### src/rtl/imem_loader.sv
// Loads a length-prefixed little-endian byte stream into instruction memory and holds the core in reset until it is loaded.
// Optional checksum stage after the last word: define IMEM_LOADER_CHECKSUM_EN.
`timescale 1ns/1ps

module imem_loader #(
  parameter int unsigned ADDR_WIDTH = 10,
  parameter logic [31:0] BASE_ADDR  = 32'h0000_0000
) (
  input  logic        clk,
  input  logic        reset_n,
  input  logic        start,
  input  logic [7:0]  rx_data,
  input  logic        rx_valid,
  output logic        rx_ready,
  output logic        imem_we,
  output logic [31:0] imem_addr,
  output logic [31:0] imem_wdata,
  output logic        core_reset,
  output logic        busy,
  output logic        done,
  output logic        error
);

  typedef enum logic [2:0] {
    IDLE,
    LEN,
    DATA,
    WRITE,
`ifdef IMEM_LOADER_CHECKSUM_EN
    CHECK,
`endif
    DONE,
    ERR
  } state_t;

  localparam logic [32:0] CAPACITY = 33'(1) << ADDR_WIDTH;

  state_t              state;
  logic [1:0]          byte_cnt;
  logic [ADDR_WIDTH:0] idx;
  logic [31:0]         count;
  logic [23:0]         wbuf;
`ifdef IMEM_LOADER_CHECKSUM_EN
  logic [7:0]          csum;
`endif

  logic        accept;
  logic [31:0] len_word;
  logic [31:0] idx_next;

  always_comb begin
    rx_ready = (state == LEN) || (state == DATA);
`ifdef IMEM_LOADER_CHECKSUM_EN
    if (state == CHECK) rx_ready = 1'b1;
`endif
  end

  assign accept   = rx_valid && rx_ready;
  assign len_word = {rx_data, count[31:8]};
  assign idx_next = 32'(idx) + 32'd1;

  always_ff @(posedge clk) begin
    if (!reset_n) begin
      state      <= IDLE;
      byte_cnt   <= '0;
      idx        <= '0;
      count      <= '0;
      wbuf       <= '0;
`ifdef IMEM_LOADER_CHECKSUM_EN
      csum       <= '0;
`endif
      imem_we    <= 1'b0;
      imem_addr  <= '0;
      imem_wdata <= '0;
      core_reset <= 1'b1;
      busy       <= 1'b0;
      done       <= 1'b0;
      error      <= 1'b0;
    end else begin
      case (state)
        IDLE, DONE, ERR: begin
          if (start) begin
            state      <= LEN;
            byte_cnt   <= '0;
            idx        <= '0;
            count      <= '0;
`ifdef IMEM_LOADER_CHECKSUM_EN
            csum       <= '0;
`endif
            core_reset <= 1'b1;
            busy       <= 1'b1;
            done       <= 1'b0;
            error      <= 1'b0;
          end
        end

        LEN: begin
          if (accept) begin
            count    <= len_word;
            byte_cnt <= byte_cnt + 2'd1;
            if (byte_cnt == 2'd3) begin
              // Equal to capacity is legal because idx carries one extra bit.
              if (len_word == 32'd0) begin
`ifdef IMEM_LOADER_CHECKSUM_EN
                state      <= CHECK;
`else
                state      <= DONE;
                done       <= 1'b1;
                core_reset <= 1'b0;
                busy       <= 1'b0;
`endif
              end else if ({1'b0, len_word} > CAPACITY) begin
                state <= ERR;
                error <= 1'b1;
                busy  <= 1'b0;
              end else begin
                state <= DATA;
              end
            end
          end
        end

        DATA: begin
          if (accept) begin
            wbuf     <= {rx_data, wbuf[23:8]};
            byte_cnt <= byte_cnt + 2'd1;
`ifdef IMEM_LOADER_CHECKSUM_EN
            csum     <= csum ^ rx_data;
`endif
            if (byte_cnt == 2'd3) begin
              state      <= WRITE;
              imem_we    <= 1'b1;
              imem_addr  <= BASE_ADDR + 32'({idx, 2'b00});
              imem_wdata <= {rx_data, wbuf};
            end
          end
        end

        WRITE: begin
          imem_we <= 1'b0;
          idx     <= idx + 1'b1;
          if (idx_next == count) begin
`ifdef IMEM_LOADER_CHECKSUM_EN
            state      <= CHECK;
`else
            state      <= DONE;
            done       <= 1'b1;
            core_reset <= 1'b0;
            busy       <= 1'b0;
`endif
          end else begin
            state <= DATA;
          end
        end

`ifdef IMEM_LOADER_CHECKSUM_EN
        CHECK: begin
          if (accept) begin
            busy <= 1'b0;
            if (rx_data == csum) begin
              state      <= DONE;
              done       <= 1'b1;
              core_reset <= 1'b0;
            end else begin
              state <= ERR;
              error <= 1'b1;
            end
          end
        end
`endif

        default: state <= IDLE;
      endcase
    end
  end

endmodule

### config.mk
export PLATFORM = ihp-sg13g2
export DESIGN_NAME = imem_loader
export DESIGN_NICKNAME = d
export VERILOG_FILES = /design/src/rtl/imem_loader.sv
export SDC_FILE = /design/constraint.sdc
export NUM_CORES = 1
export LEC_CHECK = 0
export BUFFER_PORTS_ARGS = -buffer_cell sg13g2_buf_4
export CAP_MARGIN = 30
export CORE_MARGIN = 20
export CORE_UTILIZATION = 30
export CTS_BUF_LIST = sg13g2_buf_16
export DETAILED_ROUTE_END_ITERATION = 10
export PLACE_DENSITY = 0.53
export SETUP_SLACK_MARGIN = 0.05
export SYNTH_ARGS = -nofsm -noshare
export SYNTH_HDL_FRONTEND = slang
export SYNTH_SLANG_ARGS = --single-unit
### constraint.sdc
create_clock -name clk -period 1.4 [get_ports clk]
set_input_delay 0.28 -clock clk [delete_from_list [all_inputs] [get_ports clk]]
set_output_delay 0.28 -clock clk [all_outputs]
set_load 0.03 [all_outputs]
# Yosys cells after proc, flatten, opt, wreduce, memory -nomap -nowiden

Index checks and enable logic that the tools add are counted.

$mul: 0
Reductions and logical operators: 21
$lt $le $gt $ge: 1
Shift-type cells: 0
Divide/modulo/power cells: 0
Equality and inequality tests: 18
Add/sub/neg operators: 3
Bitwise gates (word level): 0
Muxes and demuxes: 42

Operator list:

| kind                                                                    | number |
|---|---|
| 32-bit two-way mux                                                      | 2 |
| 32-bit one-hot mux with 2 select lines                                  | 1 |
| 12-bit by 32-bit == test with 1-bit output                              | 1 |
| 32-bit by 11-bit > comparator with 1-bit output (second input constant) | 1 |
| 32-bit zero test                                                        | 1 |
| 3-bit two-way mux                                                       | 8 |
| 11-bit one-hot mux with 2 select lines                                  | 1 |
| 1-bit two-way mux                                                       | 20 |
| 6-bit AND reduction                                                     | 3 |
| 11-bit by 1-bit adder with 12-bit output (second input constant)        | 1 |
| 3-bit one-hot mux with 4 select lines                                   | 1 |
| 3-bit AND reduction                                                     | 4 |
| 11-bit by 1-bit adder with 11-bit output (second input constant)        | 1 |
| 11-bit two-way mux                                                      | 1 |
| 2-bit by 1-bit != test with 1-bit output (second input constant)        | 5 |
| 2-bit != test (second input constant)                                   | 5 |
| 1-bit one-hot mux with 3 select lines                                   | 3 |
| 2-bit nonzero test                                                      | 4 |
| 3-bit by 2-bit == test with 1-bit output (second input constant)        | 2 |
| 3-bit == test (second input constant)                                   | 2 |
| 5-bit AND reduction                                                     | 1 |
| 2-bit two-way mux                                                       | 2 |
| 1-bit one-hot mux with 2 select lines                                   | 2 |
| 2-bit one-hot mux with 2 select lines                                   | 1 |
| other kinds (11)                                                        | 12 |

Memories kept: 0
Bits in writable memories: 0
Bits in latches: 0
ROM bits: 0
Register bits after elaboration: 120
Bits of input ports: 12
Logic and storage cells: 97

# Logic depth before layout (Yosys ltp)

Gate-level depths: netlist (run 1).

Depth in word-level cells: 6
Mapped depth: 10

# Worst setup path after synthesis (run 1)

No wires, ideal clock.

Path type: reg-to-reg
From: register idx[2]
To: register busy
Library setup time: 133 ps
Stages on the path, launching flop included: 9
Slack: 95 ps
Arrival: 1,172 ps
Data required time: 1,267 ps
Clock period less this slack: 1,305 ps
Path buffers: 2
Path through: dfrbpq_1 > buf_8 > nand4_1 > buf_4 > nor3_2 > mux2_2 > nor3_2 > and3_2 > a221oi_1

Cells in the longest elaborated chain, start to end: 4

RTL lines:

| what                                       | RTL line | source |
|---|---|---|
| start, declared                            | 40       | `logic [ADDR_WIDTH:0] idx;` |
| start signal, assigned                     | 141      | `idx <= idx + 1'b1;` |
| 11-bit by 1-bit adder with 12-bit output   | 60       | `assign idx_next = 32'(idx) + 32'd1;` |
| 12-bit by 32-bit == test with 1-bit output | 142      | `if (idx_next == count) begin` |
| 2-bit != test (no source line)             | -        |  |
| 6-bit AND reduction (no source line)       | -        |  |
| end signal, assigned                       | 76       | `busy <= 1'b0;` |
| end signal, assigned                       | 91       | `busy <= 1'b1;` |
| end signal, assigned                       | 149      | `busy <= 1'b0;` |
| end, declared                              | 19       | `output logic busy,` |

No other way between the ends.
A chain may end at the register's enable or synchronous reset.

# Worst setup path in the final report (run 1)

From: register idx[1]
To: register busy

Same word-level chain as after synthesis.

==> metrics, run 1 <==
DP HPWL=between 15,000 and 20,000 um; CTS Hold Bufs=0; H-tree Lvls=5; Rows=50; Syn-to-layout area delta=38.1%; Most Crowded Layer GR=Metal2; pre-CTS WS=-0.00559 ns; Primary FF master, synth=dfrbpq_1; Core Util, Final=approximately 43%; Worst Path Arrival=roughly 1.5 ns; vias in the first global route=approximately 5,500; vias per cell=between 5 and 6; CP Class=register to register; Placeable Area=around 37,000 sq um; DR vias=between 5,000 and 6,000; largest net degree at the start of global routing=17; crit path max fanout=6; Metal2 Usage GRT=14.4%; # IOs=a little over 80; Longest Clk Path Bufs=3; relative slew slack=90.9%; Final Cycle Share=between 90 and 100%; Starting Density=between 30% and 40%; total grt overflow=0; Slew @ Worst Pin=0.229 ns; GRT Util Overall=5.78%; Post-DP Area=~13,000 sq um; initial antenna violation count=0; CTS tree=built; Max VDD drop=10.7 mV; Initial DRC Count=between 200 and 250; clock root buffer=buf_16; Worst Path Required=1.56 ns; crit path time final=between 1 and 1.5 ns; Die Wd=between 200 and 250 um; min-delay worst type=primary input to register; Final ANT Viol Nets=0; Worst Setup EP=busy; RSZ-0062 raised after global routing=true; Clk Latency, worst-skew pair=0.29 ns; Final #Nets=approximately 980; final hold vios=0; reg-to-reg slack, setup=0.1 ns; Mapped Cells=between 600 and 700; Tap Cells=0; drc violations=0; Antenna diodes=0; status=finished with violations; PortBufs=60; Finished Cell Area=between 15,000 and 20,000 sq um; max_cap viols=0; CTS Buf Count=49; Reg2Reg Launch Point=idx[1]; max-fanout violation count=1; leakage=1420 nW; number of setup violations in the final report=0; register area share after synthesis=a little over half; Fmax=about 0.77 GHz; HP Start=rx_data[5]; TritonRoute pass-1 iters=4; GP Congestion=roughly 0.50; ratio of cells with drive above 1 in the final layout=between 15 and 20%; worst setup margin=0.0989 ns; CTS clk-pin slew, worst paths=roughly 0.020 ns; Routed WL=roughly 23,000 um; pwr dens=764 nW/um^2; R2R cell count=7; Mean Syn Cell Area=16.5 sq um; failing checks=fanout limit; CP startpoint kind=register; Metal4 Resource Use GR=0%; die area=~55,000 sq um; Cells on Worst Hold Path=3; Setup crit start=idx[1]; Syn. warnings=1; Die Y=234 um; Final Slew Violations=0; Yosys reg bits=120; first-pass GRT wire length=about 36,000 um; synthesized area=approximately 11,000 sq um; Critical Path Sink Type=register; routed len/inst=about 23 um; CTS sink cnt=120; r2r endpoint=busy; WHS=around 0.18 ns; Metal3 usage in global routing=under 10%; Synth cell types=40; Setup Skew=around 0.010 ns; Final TNS setup=0 ns
## how the worst min path moves through the flow
stage / endpoint / slack, ns
5_1_grt: state[0] / 0.14
2_1_floorplan: imem_wdata[4] / 0.27
3_3_place_gp: error / 0.28
3_5_place_dp: imem_wdata[1] / 0.28
4_1_cts: imem_wdata[29] / 0.14
6_report: imem_wdata[29] / 0.18
## cell usage after synthesis, types with 2 or more instances
library cell / count / share of area, %
a21oi_1: 118 / 9.5
a21oi_2: 2 / 0.26
a221oi_1: 5 / 0.64
a22oi_1: 2 / 0.19
and2_1: 4 / 0.32
and3_1: 5 / 0.56
buf_1: 47 / 3.0
buf_16: 2 / 0.81
buf_2: 12 / 0.97
buf_4: 5 / 0.64
buf_8: 14 / 2.9
dfrbpq_1: 120 / 52
inv_1: 11 / 0.53
mux2_1: 2 / 0.32
mux2_2: 4 / 0.71
nand2_1: 114 / 7.3
nand2b_1: 73 / 5.9
nand3_1: 39 / 3.1
nand3b_1: 5 / 0.56
nand4_1: 7 / 0.68
nor2_1: 25 / 1.6
nor2_2: 2 / 0.19
nor2b_1: 4 / 0.32
nor3_1: 10 / 0.81
nor3_2: 3 / 0.43
nor4_1: 5 / 0.48
nor4_2: 3 / 0.58
o21ai_1: 19 / 1.5
xnor2_1: 7 / 0.90
xor2_1: 5 / 0.64
## power breakdown
group          internal [mW]  total [mW]  switching, mW
sequential              4.69        4.71         0.0187
combinational          0.153       0.455          0.302
clock                   5.07        6.72           1.64
## cell families (layout without fill, tap and decap cells)
group	count (synthesis)	in the layout	synth area share, %
compound gates	147	147	12.2
mux	7	7	1.37
xor+xnor	12	12	1.55
flops	120	120	52.2
buf+inv	91	241	8.91
simple gates	305	305	23.6
other cells	2	141	0.129
## cell type report
type | instances | area (sq um)
fill | 2217 | 21000
multi-input combinational | 471 | 4390
tie | 141 | 1020
clock buffer | 49 | 2220
timing repair buffer | 173 | 1930
clock inverter | 8 | 43.5
inverter | 11 | 59.9
sequential | 120 | 5890
## sequential cells by signal, summed over array words and instances (netlist names)
signal	count
state	3
count	32
imem_wdata	32
core_reset	1
imem_addr	11
wbuf	24
byte_cnt	2
done	1
busy	1
idx	11
error	1
imem_we	1
## layout by cell type (no fill, tap or decap), types with 3 or more instances in the layout
cell,count
and2_1,4
nor3_2,4
nor2b_1,3
nor2_2,4
xor2_1,5
buf_4,63
tielo,21
nor2_1,23
nand3_1,39
tiehi,120
nor4_1,5
nand3b_1,5
buf_1,79
and3_1,4
dfrbpq_1,116
a221oi_1,5
inv_1,19
xnor2_1,7
nor3_1,9
buf_8,11
buf_16,49
dfrbpq_2,4
nand2b_1,73
buf_2,20
o21ai_1,19
nand4_1,7
mux2_2,5
nand2_1,113
nor4_2,3
a21oi_1,118
## through the flow
step	cells	power, mW
finish	973	11.9
global route	973	12.2
CTS	966	11.9
detailed placement	909	5.17
global placement	907	5.17
floorplan	823	5.07
## timing repair
item | 4_1_cts | 5_1_grt
setup endpoints to repair | 5 | 33
resized for setup | 8 | 19
pin swaps | 1 | 13
setup buffers | 0 | 7
## worst max-delay path: stages, from the launching register on
cell and delay (ns):
dfrbpq_2 0.19, buf_8 0.08, xnor2_1 0.09, mux2_2 0.21, or4_1 0.21, nor3_2 0.13
and3_2 0.18, a221oi_1 0.08
## metal layers
layer / share of wire, % / wire length, um / up-vias
Metal2: 55 / 12600 / 2271
Metal1: - / - / 2820
Metal5: 0.026 / 6 / -
Metal3: 44 / 9910 / 45
Metal4: 1.0 / 233 / 2
No activity file was read; power rests on OpenSTA's default activity.
==> inputs of run 2 (changes only) <==
ABC_AREA = 1   (was default)
REMOVE_ABC_BUFFERS = 1   (was default)
==> run 2 against run 1 <==
Compared with the run above:
- the run ends with fanout limit, setup timing unresolved
- global-route usage down 0.061 points
- clock power about the same
- synthesized cell count up 1.3%
- die area down 3.9%
- final cell count up 12%
- clock-buffer cell count unchanged
- via count up 4.1%
- non-clock buffer count up 90
- critical path depth up 7
- largest cell class unchanged
- largest power group unchanged
==> metrics, run 2 <==
sequential share of power=between 30 and 40%; critical path cell sequence=nand2_2 > nor3_2 > nand3_1 > buf_2 > nor3_2 > nand4_1 > buf_4 > xnor2_1 > nor2_2 > nand3_1 > nand2_2 > nand3_1 > nand2_1 > a21oi_2; Starting Density=30.7%; Mapped Cells=693; Top Family by Delay on Critical Path=simple AND/OR/NAND/NOR gates; dpl cells=982; crit path time final=approximately 1.6 ns; max_cap viols=0; leakage=~1300 nW; Switch Pwr=4.48 mW; Final Cycle Share=117%; most used cell, CP=nand3_1; post-synth top area cell=dfrbpq_1; Worst Path Buf+Inv=2; final hold vios=0; Die Wd=about 230 um; register area share after synthesis=around 55%; largest net degree at the start of global routing=17; CP Class=register to register; Placeable Area=between 30,000 and 40,000 sq um; Max VDD drop=~13 mV; Final #Nets=1,093; Tap Cells=0; GRT Util Overall=approximately 5.7%; initial antenna violation count=0; synthesized area=10,700 sq um; failing checks=fanout limit, setup timing; DR vias=5,350; top cells by area, synth=dfrbpq_1 (55%), a21oi_1 (10%), o21ai_1 (8.8%), inv_1 (4.6%), nor2_1 (3.7%); CTS sink cnt=120; Seq. cell area=between 5000 and 6000 sq um; Mean Syn Cell Area=roughly 15 sq um; die area=approximately 53,000 sq um; Worst Path Required=1.56 ns; area of the multi-input gates=slightly below 4000 sq um; status=finished with violations; Die Y=229 um; CTS Buf Count=49; Metal2 Usage GRT=approximately 14%; Metal3 wire length=approximately 9400 um; Metal3 usage in global routing=slightly below 9%; H-tree Lvls=5; min-delay worst type=register to register; clock root buffer=buf_16; top-area cell type share of the netlist area=roughly 55%; CTS tree=built; Clk Latency, worst-skew pair=0.29 ns; CTS clk-pin slew, worst paths=0.02 ns; most frequent cells in the layout=buf_1 (150), tiehi (120), dfrbpq_1 (114); Post-synth top cells=a21oi_1 (120), dfrbpq_1 (120), o21ai_1 (104), inv_1 (90), nor2_1 (55); Worst path slowest cell=dfrbpq_2; Setup Skew=0.00960 ns; Final Non-Filler Cells=1,087; Final Slew Violations=0; Comb power frac=roughly 29%; # IOs=82; number of setup violations in the final report=48; Rows=just under 50; FILL cells=between 2,000 and 2,500; Routed WL=around 22,000 um; vias in the first global route=approximately 5,600; worst setup margin=-0.243 ns; Final ANT Viol Nets=0; Antenna diodes=0; Pint=13.4 mW; Metal4 Resource Use GR=less than 1%; crit path max fanout=4; Syn-to-layout area delta=54.1%; Initial DRC Count=around 210; Post-DP Area=around 13,000 sq um; Worst Path Arrival=around 1.8 ns; drc violations=0; Syn. warnings=1; TritonRoute pass-1 iters=4; Yosys reg bits=120; Finished Cell Area=between 15,000 and 20,000 sq um; vias per cell=4.92; WL Metal4=363 um; first-pass GRT wire length=~35,000 um; relative slew slack=between 90% and 100%; DP HPWL=~16,000 um; pwr dens=1080 nW/um^2; max-fanout violation count=1; Longest Clk Path Bufs=3; commonest non-fill, non-tap cell in the layout=buf_1; detailed-routing wirelength on Metal2=between 10,000 and 15,000 um; routed len/inst=a little over 20 um; Primary FF master, synth=dfrbpq_1; Most Crowded Layer GR=Metal2; Worst path max stage delay=0.19 ns; clock network fraction of design power=between 30% and 40%; Critical Path Sink Type=register; GP Congestion=around 0.47; Synth cell types=31; Sw Share=between 20 and 25%; total grt overflow=0; CP startpoint kind=register; Slew @ Worst Pin=approximately 0.22 ns; biggest regs=count x32, imem_wdata x32, wbuf x24; ratio of cells with drive above 1 in the final layout=between 20% and 30%; PortBufs=60; RSZ-0062 raised after global routing=true; Fmax=~0.61 GHz
## run 2: cell count changes after synthesis, moves of 7 or more
cell	delta
nand2_1	-65
nand2_2	+7
nand2b_1	-66
nand3_1	-10
buf_2	-11
inv_1	+79
o21ai_1	+85
nor2_1	+30
## run 2: cells by family after synthesis
logic type	Yosys count	share of synthesized area (%)
simple gates	176	13.7
xor+xnor	5	0.676
compound gates	228	19.4
buf+inv	162	11.3
other cells	2	0.135
flops	120	54.7
## run 2: path summary, 6_finish.rpt
kind	from	endpoint	slack [ns]	cells after the start
max	idx[0]	busy	-0.24	14
min	imem_addr[10]	imem_addr[10]	0.28	2
max reg2reg	idx[0]	busy	-0.24	14
min reg2reg	imem_addr[10]	imem_addr[10]	0.28	2
## run 2: worst register-to-register path, stage delays in order, from the launching register on
cell	delay [ns]
dfrbpq_2	0.19
nand2_2	0.07
nor3_2	0.13
nand3_1	0.12
buf_2	0.12
nor3_2	0.11
nand4_1	0.11
buf_4	0.11
xnor2_1	0.10
nor2_2	0.07
nand3_1	0.13
nand2_2	0.08
nand3_1	0.09
nand2_1	0.06
a21oi_2	0.05
## run 2: power groups by stage
stage / sequential (mW) / combinational, mW / clock (mW)
2_1_floorplan: 5.94 / 1.75 / 0
3_3_place_gp: 5.94 / 3.33 / 0
3_5_place_dp: 5.95 / 3.35 / 0
4_1_cts: 5.93 / 4.79 / 6.79
5_1_grt: 6.00 / 5.74 / 6.97
6_report: 5.94 / 5.26 / 6.72
## run 2: cell type report
| cell class | instances | share of cell area (%) |
|---|---|---|
| multi-input cells | 409 | 23.5 |
| clock buffers | 49 | 13.4 |
| clock inverters | 8 | 0.263 |
| inverters | 97 | 3.52 |
| flip-flops and latches | 120 | 35.6 |
| repair buffers | 263 | 17.5 |
| tie cells | 141 | 6.18 |
## run 2: repair_timing
action                     in CTS  in global routing
setup buffers                  56                 16
setup endpoints to repair      48                 53
hold endpoints to repair        0                  0
hold buffers                    0                  0
pin swaps                      19                 31
gates resized for setup        44                 68
## run 2: layer usage
layer | vias to the layer above | part of all wire (%)
Metal1 | 2991 | -
Metal4 | 0 | 1.6
Metal2 | 2292 | 56
Metal3 | 67 | 42
Metal5 | - | 0
## run 2: through the flow
step / TNS, ns / power [mW] / hold slack [ns] / setup WS, ns / utilization [%]
floorplan: -61.61 / 7.69 / 0.264 / -0.793 / -
global placement: -2.89 / 9.27 / 0.277 / -0.185 / 38.0
detailed placement: -3.55 / 9.30 / 0.278 / -0.232 / 38.0
CTS: -0.995 / 17.5 / 0.268 / -0.215 / 46.6
global route: -8.44 / 18.7 / 0.255 / -0.390 / 47.4
finish: -3.40 / 17.9 / 0.284 / -0.243 / 47.4
==> inputs of run 3 (changes only) <==
CORE_UTILIZATION = 49   (was 30)
PLACE_DENSITY = 0.78   (was 0.53)
SLEW_MARGIN = 40   (was default)
==> run 3 against run 2 <==
Compared with the run above:
- the run still ends with fanout limit, setup timing unresolved
- first-iteration DRC count is 54% higher
- via count is 8.1% higher
- final cell count is 1.7% lower
- power is 2.1% lower
- hold slack worse by 0.094 ns
- critical endpoint is now idx[1]
==> metrics, run 3 (synthesis results as in run 2) <==
Reg2Reg Launch Point=idx[0]; r2r endpoint=idx[1]; CTS sink cnt=between 100 and 150; HP Start=rx_data[2]; crit path max fanout=6; most used cell, CP=buf_1; # IOs=just over 80; Max VDD drop=between 10 and 15 mV; relative slew slack=~87%; RSZ-0062 raised after global routing=true; Top Family by Delay on Critical Path=buffers and inverters; GP Congestion=just over 0.5; DP HPWL=roughly 15,000 um; ratio of cells with drive above 1 in the final layout=between 20% and 30%; CP Class=register to register; Worst Path Required=~1.6 ns; Fmax=about 0.56 GHz; Syn-to-layout area delta=50.9%; Placeable Area=21,200 sq um; vias per cell=about 5.4; dpl cells=slightly below 1,000; most frequent cells in the layout=buf_1 (138), tiehi (120), dfrbpq_1 (114); clock network fraction of design power=38.4%; clock root buffer=buf_16; Comb power frac=~28%; Final #Nets=around 1,100; max_cap viols=0; Final ANT Viol Nets=0; total grt overflow=0; CTS clk-pin slew, worst paths=about 0.020 ns; Setup Skew=0.00528 ns; final hold vios=0; PortBufs=60; Slew @ Worst Pin=around 0.33 ns; hold worst-path end=count[26]; Worst Path Arrival=1.95 ns; Rows=38; Final Slew Violations=0; crit path time final=around 1.8 ns; Longest Clk Path Bufs=3; routed len/inst=~23 um; sequential share of power=roughly 34%; critical path cell sequence=buf_2 > buf_4 > xor2_1 > buf_1 > buf_1 > buf_1 > buf_1 > buf_1 > buf_1 > buf_1 > buf_1 > buf_1 > buf_1 > buf_1 > buf_1 > buf_1 > buf_1 > nand2_1 > a21oi_1; Cells on Worst Hold Path=3; CP startpoint kind=register; Worst path slowest cell=dfrbpq_2; WHS=roughly 0.19 ns; Switch Pwr=between 4 and 5 mW; Initial DRC Count=between 300 and 400; DR vias=just under 6,000; Critical Path Sink Type=register; status=finished with violations; failing checks=fanout limit, setup timing; min-delay worst type=primary input to register; CTS tree=built; vias in the first global route=around 5,500; Final Cycle Share=128%; initial antenna violation count=0; Tap Cells=0; H-tree Lvls=5; commonest non-fill, non-tap cell in the layout=buf_1; Clk Latency, worst-skew pair=around 0.29 ns; Worst Path Buf+Inv=16; reg-to-reg slack, setup=-0.39 ns; Starting Density=approximately 51%; CTS Buf Count=slightly below 50; Pint=approximately 13 mW; TritonRoute pass-1 iters=5; worst setup margin=-0.393 ns; largest net degree at the start of global routing=17; leakage=approximately 470 nW; Die Y=approximately 190 um; Routed WL=24,700 um; Final TNS setup=-5.07 ns; Worst path max stage delay=around 0.19 ns; drc violations=0; number of setup violations in the final report=49; first-pass GRT wire length=between 30,000 and 40,000 um; Die Wd=188 um; Finished Cell Area=approximately 16,000 sq um; Final Non-Filler Cells=about 1,100; die area=around 35,000 sq um; CTS Hold Bufs=0; GRT Util Overall=8.38%; R2R cell count=19; pwr dens=between 1000 and 1500 nW/um^2; Core Util, Final=76.3%; Post-DP Area=13,100 sq um; Sw Share=26.3%; Antenna diodes=0; max-fanout violation count=1; biggest regs=count x32, imem_wdata x32, wbuf x24
[run 3: changes by cell type in the layout (fill, tap and decap cells not counted), sizes merged]
cell	delta
buf	-19
[run 3: layer usage]
metal | vias to the layer above | share of wire, % | GRT usage (%) | wire length [um]
Metal1 | 2954 | - | - | -
Metal2 | 2606 | 56 | 22.2 | 13800
Metal3 | 226 | 38 | 12.3 | 9480
Metal4 | 0 | 5.6 | 0.264 | 1400
Metal5 | - | 0 | 0 | 0
[run 3: how the worst max path moves through the flow]
stage | start | endpoint | slack [ns] | cells after the start
after CTS | idx[2] | busy | -0.23 | 15
final | idx[0] | idx[1] | -0.39 | 19
after detailed placement | idx[1] | busy | -0.19 | 15
after floorplan | state[1] | imem_addr[10] | -0.79 | 5
after global placement | idx[2] | busy | -0.15 | 16
after global routing | idx[0] | idx[1] | -0.48 | 19
[run 3: layout make-up]
| class | count | area, sq um |
|---|---|---|
| multi-input combinational | 409 | 3850 |
| fill | 842 | 5020 |
| sequential | 120 | 5890 |
| clock inverter | 8 | 43.5 |
| tie | 141 | 1020 |
| clock buffer | 49 | 2220 |
| timing repair buffer | 244 | 2600 |
| inverter | 97 | 579 |
[run 3: power groups by stage]
stage          Clock (mW)  Combinational (mW)  Sequential [mW]
2_1_floorplan           0                1.75             5.94
3_3_place_gp            0                2.96             5.94
3_5_place_dp            0                3.03             5.95
4_1_cts              6.76                3.51             5.94
5_1_grt              6.96                5.20             6.02
6_report             6.75                4.83             5.97
[run 3: metrics by stage]
stage,setup slack [ns],power (mW)
floorplan,-0.793,7.69
global placement,-0.151,8.89
detailed placement,-0.186,8.97
CTS,-0.231,16.2
global route,-0.481,18.2
finish,-0.393,17.5
[run 3: worst min-delay path, cell delays in order]
cell,delay [ns]
buf_4,0.07
a21oi_2,0.05
nor2_1,0.03
[run 3: what timing repair did]
action	4_1_cts	5_1_grt
pin swaps	16	28
setup buffers	28	30
hold endpoints to repair	0	0
endpoints found under the setup margin	48	52
gates resized for setup	21	73
